`src/rtl/cbfp_block_scale_ctrl.sv`:
```
// rtl/cbfp_block_scale_ctrl.sv - CBFP block exponent controller: block-wide lane minimum, clamp, one-entry output
module cbfp_block_scale_ctrl #(
  parameter int MAG_WIDTH   = 5,
  parameter int LANES       = 16,
  parameter int BLOCK_BEATS = 4,
  parameter int MAX_SHIFT   = 22,
  parameter int ID_WIDTH    = 8
) (
  input  logic                           clk,
  input  logic                           rst,
  input  logic                           in_valid,
  output logic                           in_ready,
  input  logic [MAG_WIDTH-1:0]           mag_in [0:LANES-1],
  input  logic                           flush,
  output logic [$clog2(BLOCK_BEATS)-1:0] beat_idx,
  output logic                           exp_valid,
  input  logic                           exp_ready,
  output logic [MAG_WIDTH-1:0]           exp_out,
  output logic [ID_WIDTH-1:0]            exp_blk_id
);

  localparam int                   BI_W      = $clog2(BLOCK_BEATS);
  localparam logic [BI_W-1:0]      LAST_IDX  = BI_W'(BLOCK_BEATS - 1);
  localparam logic [MAG_WIDTH-1:0] SHIFT_CAP = MAG_WIDTH'(MAX_SHIFT);

  typedef enum logic {S_IDLE, S_ACCUM} state_t;

  state_t               state, state_nxt;
  logic [BI_W-1:0]      beat_idx_nxt;
  logic [MAG_WIDTH-1:0] beat_min;
  logic [MAG_WIDTH-1:0] run_min;
  logic [MAG_WIDTH-1:0] blk_min;
  logic [MAG_WIDTH-1:0] blk_exp;
  logic [ID_WIDTH-1:0]  blk_cnt;
  logic                 last_beat;
  logic                 accept;
  logic                 blk_done;

  // Unsigned minimum across all lanes of the presented beat
  always_comb begin
    beat_min = mag_in[0];
    for (int i = 1; i < LANES; i++) begin
      if (mag_in[i] < beat_min) beat_min = mag_in[i];
    end
  end

  // Only the closing beat of a block has to wait for the output slot to free up
  assign last_beat = (beat_idx == LAST_IDX);
  assign in_ready  = !flush && !(last_beat && exp_valid && !exp_ready);
  assign accept    = in_valid && in_ready;
  assign blk_done  = accept && last_beat;

  // Running minimum including the current beat, and its saturated exponent
  always_comb begin
    blk_min = run_min;
    if (state == S_IDLE || beat_min < run_min) blk_min = beat_min;
    blk_exp = (blk_min > SHIFT_CAP) ? SHIFT_CAP : blk_min;
  end

  // Accumulator state and beat index register
  always_ff @(posedge clk) begin
    if (rst) begin
      state    <= S_IDLE;
      beat_idx <= '0;
    end else begin
      state    <= state_nxt;
      beat_idx <= beat_idx_nxt;
    end
  end

  // Next-state: flush aborts a partial block, accepted beats advance the index
  always_comb begin
    state_nxt    = state;
    beat_idx_nxt = beat_idx;
    if (flush) begin
      state_nxt    = S_IDLE;
      beat_idx_nxt = '0;
    end else if (accept) begin
      case (state)
        S_IDLE: begin
          state_nxt    = S_ACCUM;
          beat_idx_nxt = BI_W'(1);
        end
        S_ACCUM: begin
          if (last_beat) begin
            state_nxt    = S_IDLE;
            beat_idx_nxt = '0;
          end else begin
            beat_idx_nxt = beat_idx + BI_W'(1);
          end
        end
        default: begin
          state_nxt    = S_IDLE;
          beat_idx_nxt = '0;
        end
      endcase
    end
  end

  // Running minimum register; a flush discards partial data
  always_ff @(posedge clk) begin
    if (rst || flush) begin
      run_min <= '0;
    end else if (accept) begin
      run_min <= blk_min;
    end
  end

  // One-entry exponent slot; a new load in the handoff cycle keeps exp_valid high
  always_ff @(posedge clk) begin
    if (rst) begin
      exp_valid  <= 1'b0;
      exp_out    <= '0;
      exp_blk_id <= '0;
      blk_cnt    <= '0;
    end else if (blk_done) begin
      exp_valid  <= 1'b1;
      exp_out    <= blk_exp;
      exp_blk_id <= blk_cnt;
      blk_cnt    <= blk_cnt + ID_WIDTH'(1);
    end else if (exp_ready) begin
      exp_valid  <= 1'b0;
    end
  end

endmodule

```
`config.mk`:
```
export PLATFORM = asap7
export DESIGN_NAME = cbfp_block_scale_ctrl
export DESIGN_NICKNAME = d
export VERILOG_FILES = /design/src/rtl/cbfp_block_scale_ctrl.sv
export SDC_FILE = /design/constraint.sdc
export NUM_CORES = 1
export LEC_CHECK = 0
export BUFFER_PORTS_ARGS = -buffer_cell BUFx2_ASAP7_75t_R
export CORE_MARGIN = 3
export CORE_UTILIZATION = 50
export CORNER = TC
export DETAILED_ROUTE_END_ITERATION = 7
export PLACE_DENSITY = 0.73
export SYNTH_ARGS = -nofsm -noshare
export SYNTH_HDL_FRONTEND = slang
export SYNTH_SLANG_ARGS = --single-unit
```
`constraint.sdc`:
```
# times in ps, capacitances in fF
create_clock -name clk -period 2650 [get_ports clk]
set_clock_uncertainty 10 [all_clocks]
set_input_delay 530 -clock clk [delete_from_list [all_inputs] [get_ports clk]]
set_output_delay 530 -clock clk [all_outputs]
set_load 0.5 [all_outputs]
```
# Yosys cells after proc, flatten, opt, wreduce, memory -nomap -nowiden

Cells that the tools add are included.

Bitwise logic cells: 1
Order comparisons: 17
Add/sub/neg operators: 2
Equal/unequal tests: 1
Multiplexer cells: 23
Reductions and logical operators: 12

Operator list:

| cell                                                  | count |
|---|---|
| 2-to-1 mux 5 bit                                      | 17 |
| < comparator 5 bit                                    | 16 |
| adder 8 x 1 -> 8 bit (second input constant)          | 1 |
| greater-than comparator 5 bit (second input constant) | 1 |
| logical AND 1 bit                                     | 5 |
| case mux 2 bit (2 select lines)                       | 1 |
| zero test 1 bit                                       | 3 |
| 2-to-1 mux 1 bit                                      | 3 |
| adder 2 x 1 -> 2 bit (second input constant)          | 1 |
| == test 2 bit (second input constant)                 | 1 |
| logical OR 1 bit                                      | 2 |
| 2-to-1 mux 2 bit                                      | 1 |
| case mux 1 bit (2 select lines)                       | 1 |
| nonzero test 2 bit                                    | 1 |
| OR reduction 2 bit                                    | 1 |
| inverter 1 bit                                        | 1 |

Bits of input ports: 85
Output and inout port bits: 17
Bits in registers: 30
Word-level logic and storage cells: 63

# Longest topological paths before layout

Gate-level depths: netlist of run 1.

Word-level depth: 35
Gate-level depth with buffers: 59

# Least setup slack after synthesis of run 1

OpenSTA, ideal clock, no wires.

Path type: in2reg
From: in mag_in[72] (netlist bit)
To: reg exp_out[0]
Stages: 58
Required time: 2,619.7 ps
Path slack: 108.7 ps
Data arrival time: 2,511.0 ps
Setup time: 20.3 ps
Cell sequence: INVx2 OA211x2 OA21x2 OR4x1 AND5x1 OR4x2 NAND2x2 AO211x2 AOI211x1 OA211x2 OR5x1 AO32x1 BUFx3 OR3x1 AO32x1 BUFx3 OR3x1 NAND2x1 [... 22 more ...] BUFx6f AND2x2 OA33x2 AO22x2 BUFx6f NAND3x1 AND5x1 AOI221x1 OR4x1 NAND3x1 AO211x2 AO21x1 OAI21x1 AO222x2 OAI21x1 OR5x1 AND4x2 AO32x2

Cells in the longest elaborated chain, start to end: 35

Ends and longest elaborated chain:

| what                          | line | RTL |
|---|---|---|
| from (decl)                   | 13   | `input logic [MAG_WIDTH-1:0] mag_in [0:LANES-1],` |
| < comparator 5 bit            | 43   | `if (mag_in[i] < beat_min) beat_min = mag_in[i];` |
| 2-to-1 mux 5 bit (*)          | 43   |  |
| < comparator 5 bit            | 43   |  |
| 2-to-1 mux 5 bit (*)          | 43   |  |
| < comparator 5 bit            | 43   |  |
| 2-to-1 mux 5 bit (*)          | 43   |  |
| < comparator 5 bit            | 43   |  |
| 2-to-1 mux 5 bit (*)          | 43   |  |
| [... 19 more ...]             | n/a  |  |
| 2-to-1 mux 5 bit (*)          | 43   |  |
| < comparator 5 bit            | 43   |  |
| 2-to-1 mux 5 bit (*)          | 43   |  |
| < comparator 5 bit            | 56   | `if (state == S_IDLE \|\| beat_min < run_min) blk_min = beat_min;` |
| logical OR 1 bit              | 56   |  |
| 2-to-1 mux 5 bit (*)          | 56   |  |
| greater-than comparator 5 bit | 57   | `blk_exp = (blk_min > SHIFT_CAP) ? SHIFT_CAP : blk_min;` |
| 2-to-1 mux 5 bit (*)          | 57   |  |
| to (signal assigned)          | 118  | `exp_out <= blk_exp;` |
| to (decl)                     | 18   | `output logic [MAG_WIDTH-1:0] exp_out,` |

Mark *: on every way between the ends. The rest lies on a longest branch, timed or not.
A chain may end at the register's enable or synchronous reset.

# Worst setup path after layout of run 1

Same ends and word-level chain as after synthesis.

==> qor.csv, run 1 <==
metric;value;unit
slew-limit-headroom;48.5;%
hold_viol_final;0;
r2r_start;beat_idx[0]$_SDFFE_PP0P_;
io_pins;102;
critPathBufInv;4;
insertion_delay;54;ps
row_count;45;
synth_nets;807;
rsz0062_at_grt;no;
final_common_cell;BUFx2;
setup_slack;50.0;ps
grt_max_degree;22;
initial_core_util;52.2;%
synth_top_cells_by_area;DFFHQNx1 11%, OA211x2 6.9%, AND2x2 6.1%, AO21x1 5.7%, NAND2x1 5.5%;
slowest_delay;62;ps
endpoint;exp_out[0]$_SDFFE_PP0P_;
core-area;153;um^2
synth_seq_cells;30;
antennaDiodeCount;0;
numPortBuffers;101;
async_reset_ff_share;0;%
fmax;385;MHz
cp_data_required_time;2682;ps
syn_area;79.9;um^2
hold_class;flip-flop to flip-flop;
cts_buffer_depth;2;
synth_cell_types;49;
cp.arrival;2632;ps
clkTransAtPathRegs;20;ps
die_x;18.6;um
ant_nets;0;
clock-sinks;30;
status;finished clean;
worstSetupEndpointType;flip-flop;
holdPathStages;1;
yosysSeqAreaShare;11.0;%
first_pass_iters;4;
finalSetupViolCount;0;
r2r-end;blk_cnt[7]$_SDFFE_PP0P_;
grt_pass1_vias;6848;
cts_made_buffers;5;
gp_congestion;0.600;
slew_violations;0;
avgRoutedWirePerCell;2.19;um
wl;1.99;mm
worst_setup_path_start_kind;primary input;
htreeDepth;2;
drt_iter0_markers;290;
clockRootBuffer;BUFx4;
period_minus_slack;2600;ps
dp.cells;897;
layout-drive-gt1-share;41.0;%
place_ws;-15.1;ps
netlist_instances;722;
p_leak;72.7;nW
cts_hold_buf;0;
final_cell_mix;101 x BUFx2, 87 x INVx1, 56 x AND2x2, 52 x AO21x1, 50 x NAND2x1;
die-area;347;um^2
finalSetupTns;0;ps
yosysTopAreaCellShare;11.0;%
drcViolationCount;0;
synth_warnings;1;
peakVddDrop;0.650;mV
synthFlopType;DFFHQNx1;
min_period_over_period;98.1;%
worstMarginPinSlew;165;ps
tritoncts;built;
max-cap-violations;0;
r2r_cells;10;
cp_slowest_cell;OR5x1;
cp-startpoint;mag_in[72];
yosysTopAreaCell;DFFHQNx1;
p_per_area;2110;nW/um^2
path_delay_family;compound AO/OA/AOI/OAI gates;
crit_fanout;10;
overflow;0;
vias_per_cell;8.20;
avgSynthCellArea;0.111;um^2
fp.dieH;18.6;um
cp.depth;54;
grt_pass1_wl;3.12;mm
post-dp-hpwl;1.68;mm
grt.total_usage;6.59;%
via_count;7471;
instances_no_fill;911;
regToRegSetupSlack;2216;ps
area_growth;13.0;%
power.total;0.000191;W
fin_nets;905;
crit_type;primary input to flip-flop;
path_common_cell;OA211x2;
stage by stage:
| stage | cell area, um^2 | hold WS, ps | utilization (%) |
|---|---|---|---|
| after global placement | 88.3 | 48.6 | 57.8 |
| after CTS | 89.6 | 48.9 | 58.6 |
| after global routing | 90.3 | 50.6 | 59.0 |
| after detailed placement | 88.3 | 47.9 | 57.8 |
| final | 90.3 | 48.3 | 59.0 |
| after floorplan | 79.9 | 46.4 | - |
cells by family (layout without fill, tap and decap cells):
family	after synthesis	in the layout	share of synthesized area (%)
flip-flops	30	30	11.0
XOR/XNOR	2	2	0.402
adder cells (fa/ha/maj)	1	1	0.164
AND/OR/NAND/NOR	296	296	34.1
buffers and inverters	108	206	7.18
AO/OA/AOI/OAI	285	286	47.2
worst min path at each step:
| stage | startpoint | endpoint | slack [ps] |
|---|---|---|---|
| after floorplan | exp_out[3]$_SDFFE_PP0P_ | exp_out[3]$_SDFFE_PP0P_ | 46 |
| after global placement | exp_out[3]$_SDFFE_PP0P_ | exp_out[3]$_SDFFE_PP0P_ | 49 |
| after detailed placement | exp_out[3]$_SDFFE_PP0P_ | exp_out[3]$_SDFFE_PP0P_ | 48 |
| after CTS | exp_out[3]$_SDFFE_PP0P_ | exp_out[3]$_SDFFE_PP0P_ | 49 |
| after global routing | exp_out[3]$_SDFFE_PP0P_ | exp_out[3]$_SDFFE_PP0P_ | 51 |
| final | exp_out[3]$_SDFFE_PP0P_ | exp_out[3]$_SDFFE_PP0P_ | 48 |
layout make-up:
| type | instances | area, um^2 |
|---|---|---|
| clock buffers | 8 | 1.27 |
| fillers | 816 | 62.6 |
| inverters | 88 | 3.86 |
| multi-input cells | 585 | 65.5 |
| flip-flops and latches | 30 | 8.75 |
| well taps | 90 | 2.62 |
| repair buffers | 110 | 8.27 |
where the power goes:
part | switching (W) | leakage, nW | internal [W]
Sequential | 0.000000307 | 6.58 | 0.0000137
Combinational | 0.0000858 | 64.4 | 0.0000764
Clock | 0.00000480 | 1.76 | 0.00000941
per-layer routing:
layer	routed length [um]	share of wire (%)	global-route usage, %	up-vias
M2	681	34	13.3	3979
M1	-	-	-	2954
M6	0	0	0	0
M5	145	7.3	2.94	0
M7	0	0	0	-
M4	203	10	2.17	90
M3	960	48	13.5	448
state kept, by name, summed over array words and instances (netlist names):
register / count
exp_blk_id: 8
exp_out: 5
state: 1
blk_cnt: 8
exp_valid: 1
run_min: 5
beat_idx: 2
synthesized netlist by cell type (4+ instances only):
cell type	n
AOI211x1	14
OA31x2	9
OA33x2	5
AO221x1	18
OA21x2	29
OAI21x1	20
AO211x2	13
AND4x1	17
AOI22x1	13
AO21x1	52
NAND2x1	50
AND2x2	56
AND3x1	44
BUFx2	10
AOI21x1	13
BUFx3	5
OR4x1	15
INVx1	87
AOI221x1	12
OR2x2	32
OA211x2	47
OR3x1	35
DFFHQNx1	30
BUFx6f	4
OR5x1	5
AO32x1	8
AO22x1	12
NOR2x1	27
what timing repair did:
action	4_1_cts	5_1_grt
endpoints found under the setup margin	0	5
hold endpoints to repair	0	0
setup buffers	0	5
resized for setup	0	0
Note: power is estimated with default switching activity, not from simulation.
==> inputs of run 2 (changes only) <==
--- a/config.mk
+++ b/config.mk
@@ -10,6 +10,7 @@
 export CORE_UTILIZATION = 50
 export CORNER = TC
 export DETAILED_ROUTE_END_ITERATION = 7
+export MAX_ROUTING_LAYER = M5
 export PLACE_DENSITY = 0.73
 export SYNTH_ARGS = -nofsm -noshare
 export SYNTH_HDL_FRONTEND = slang
==> run 2 against run 1 <==
  * Non-clock buffer count is 1 lower
  * Worst setup slack better by 1.7 ps
  * Utilization is 0.057 points lower
==> qor.csv, run 2 (synthesis gave the netlist of run 1 again) <==
metric;value;unit;change
cts_buffer_depth;2;;unchanged
post-dp-hpwl;1.67;mm;-0.71%
die_x;18.6;um;unchanged
cp.arrival;2630;ps;-2 ps
max-cap-violations;0;;unchanged
hold_viol_final;0;;unchanged
antennaDiodeCount;0;;unchanged
power.total;0.000190;W;-0.32%
io_pins;102;;unchanged
ant_nets;0;;unchanged
reg_top3;blk_cnt: 8 flops, exp_blk_id: 8 flops;;
grt_pass1_vias;6773;;-1.1%
fill_cells;813;;-0.37%
htreeDepth;2;;unchanged
final_common_cell;BUFx2;;
wl;1.99;mm;+0.10%
period_minus_slack;2598;ps;-1.71 ps
avgRoutedWirePerCell;2.19;um;+0.21%
drcViolationCount;0;;unchanged
first_pass_iters;4;;unchanged
drt_iter0_markers;278;;-4.1%
fp.dieH;18.6;um;unchanged
setup_slack;51.8;ps;+1.71 ps
fmax;385;MHz;about the same
p_sw_share;47.7;%;about the same
clock_power_share;7.5;%;about the same
seqPwrFrac;7.4;%;about the same
multi_input_area;65.5;um^2;unchanged
clkTransAtPathRegs;20;ps;about the same
via_count;7442;;-0.39%
grt.total_usage;8.58;%;+2.0 points
cts_made_buffers;5;;unchanged
crit_fanout;10;;unchanged
p_leak;72.6;nW;-0.18%
cp_data_required_time;2681;ps;about the same
fin_nets;904;;-0.11%
p_per_area;2110;nW/um^2;-0.22%
min_period_over_period;98.0;%;about the same
grt_pass1_wl;3.16;mm;+1.2%
overflow;0;;unchanged
path_delay_family;compound AO/OA/AOI/OAI gates;;
clockRootBuffer;BUFx4;;
grt_max_degree;22;;unchanged
initial_core_util;52.2;%;unchanged
critPathBufInv;4;;unchanged
path_common_cell;OA211x2;;
slew_violations;0;;unchanged
rsz0062_at_grt;no;;
worstMarginPinSlew;165;ps;-0.199 ps
power_frac_comb;85.1;%;about the same
insertion_delay;54;ps;about the same
peakVddDrop;0.676;mV;+4.1%
vias_per_cell;8.18;;-0.28%
layout-drive-gt1-share;41.0;%;-0.072 points
slew-limit-headroom;48.6;%;+0.062 points
final_cell_mix;101 x BUFx2, 87 x INVx1, 56 x AND2x2, 52 x AO21x1, 50 x NAND2x1;;
worst_setup_path_start_kind;primary input;;
status;finished clean;;
switchingPower;0.0000906;W;-0.41%
ff_latch_area;8.75;um^2;unchanged
area_growth;12.9;%;about the same
row_count;45;;unchanged
tritoncts;built;;
finalSetupViolCount;0;;unchanged
place_ws;-13.0;ps;+2.11 ps
crit_type;primary input to flip-flop;;
hold_class;flip-flop to flip-flop;;
postLayoutCoreUtil;59.0;%;about the same
core-area;153;um^2;unchanged
p_int;0.0000993;W;-0.23%
cp_slowest_cell;OR5x1;;
worstSetupEndpointType;flip-flop;;
clock-sinks;30;;unchanged
gp_congestion;0.686;;+14%
numPortBuffers;101;;unchanged
slowest_delay;62;ps;about the same
die-area;347;um^2;unchanged
-- run 2: cell count changes in the layout (fill, tap and decap cells not counted) --
cell   previous run  this run
BUFx3             7         6
-- run 2: per-layer routing --
metal	up-vias	GRT usage, %	part of all wire, %	wire length (um)
M1	2952	-	-	-
M2	3957	13.9	35	706
M3	452	13.7	49	974
M4	81	2.08	9.9	198
M5	0	2.13	5.7	114
M6	0	-	0	0
M7	-	-	0	0
-- run 2: what timing repair did --
action,in CTS,in global routing
setup buffers,0,4
hold endpoints to repair,0,0
hold buffers,0,0
resized for setup,0,0
setup endpoints to repair,0,5
-- run 2: area by class of cell --
class / count / area share [%]
clock buffers: 8 / 1.41
flip-flops and latches: 30 / 9.70
repair buffers: 109 / 9.07
multi-input cells: 585 / 72.6
well taps: 90 / 2.91
inverters: 88 / 4.28
-- run 2: path summary, 6_finish.rpt --
| kind | start | endpoint | slack (ps) | cells after the start |
|---|---|---|---|---|
| setup / recovery | mag_in[72] | exp_out[0]$_SDFFE_PP0P_ | 52 | 54 |
| hold / removal | exp_out[3]$_SDFFE_PP0P_ | exp_out[3]$_SDFFE_PP0P_ | 48 | 1 |
| setup reg to reg | beat_idx[0]$_SDFFE_PP0P_ | blk_cnt[7]$_SDFFE_PP0P_ | 2218 | 10 |
| hold reg to reg | exp_out[3]$_SDFFE_PP0P_ | exp_out[3]$_SDFFE_PP0P_ | 48 | 1 |
-- run 2: worst register-to-register path: stages, from the launching register on --
cell and delay, ps:
DFFHQNx1 66, OR4x1 26, AND2x2 23, NAND2x1 22, OR3x1 59, OR3x1 50, OR3x1 44, OR2x2 33
OR3x1 35, XOR2x2 35, AND2x2 20
-- run 2: metrics by stage --
| step | hold slack, ps | TNS, ps | instance area (um^2) | std cells |
|---|---|---|---|---|
| floorplan | 46.4 | 0 | 79.9 | 722 |
| global placement | 48.6 | 0 | 88.3 | 897 |
| detailed placement | 48.6 | -13.0 | 88.3 | 897 |
| CTS | 48.8 | 0 | 89.6 | 905 |
| global route | 53.7 | 0 | 90.2 | 910 |
| finish | 48.2 | 0 | 90.2 | 910 |
-- run 2: power groups by stage --
stage / combinational [W] / sequential (W) / clock, W
4_1_cts: 0.000159 / 0.0000140 / 0.0000143
6_report: 0.000162 / 0.0000140 / 0.0000142
3_5_place_dp: 0.000159 / 0.0000146 / 0
5_1_grt: 0.000169 / 0.0000140 / 0.0000148
2_1_floorplan: 0.000147 / 0.0000145 / 0
3_3_place_gp: 0.000157 / 0.0000146 / 0
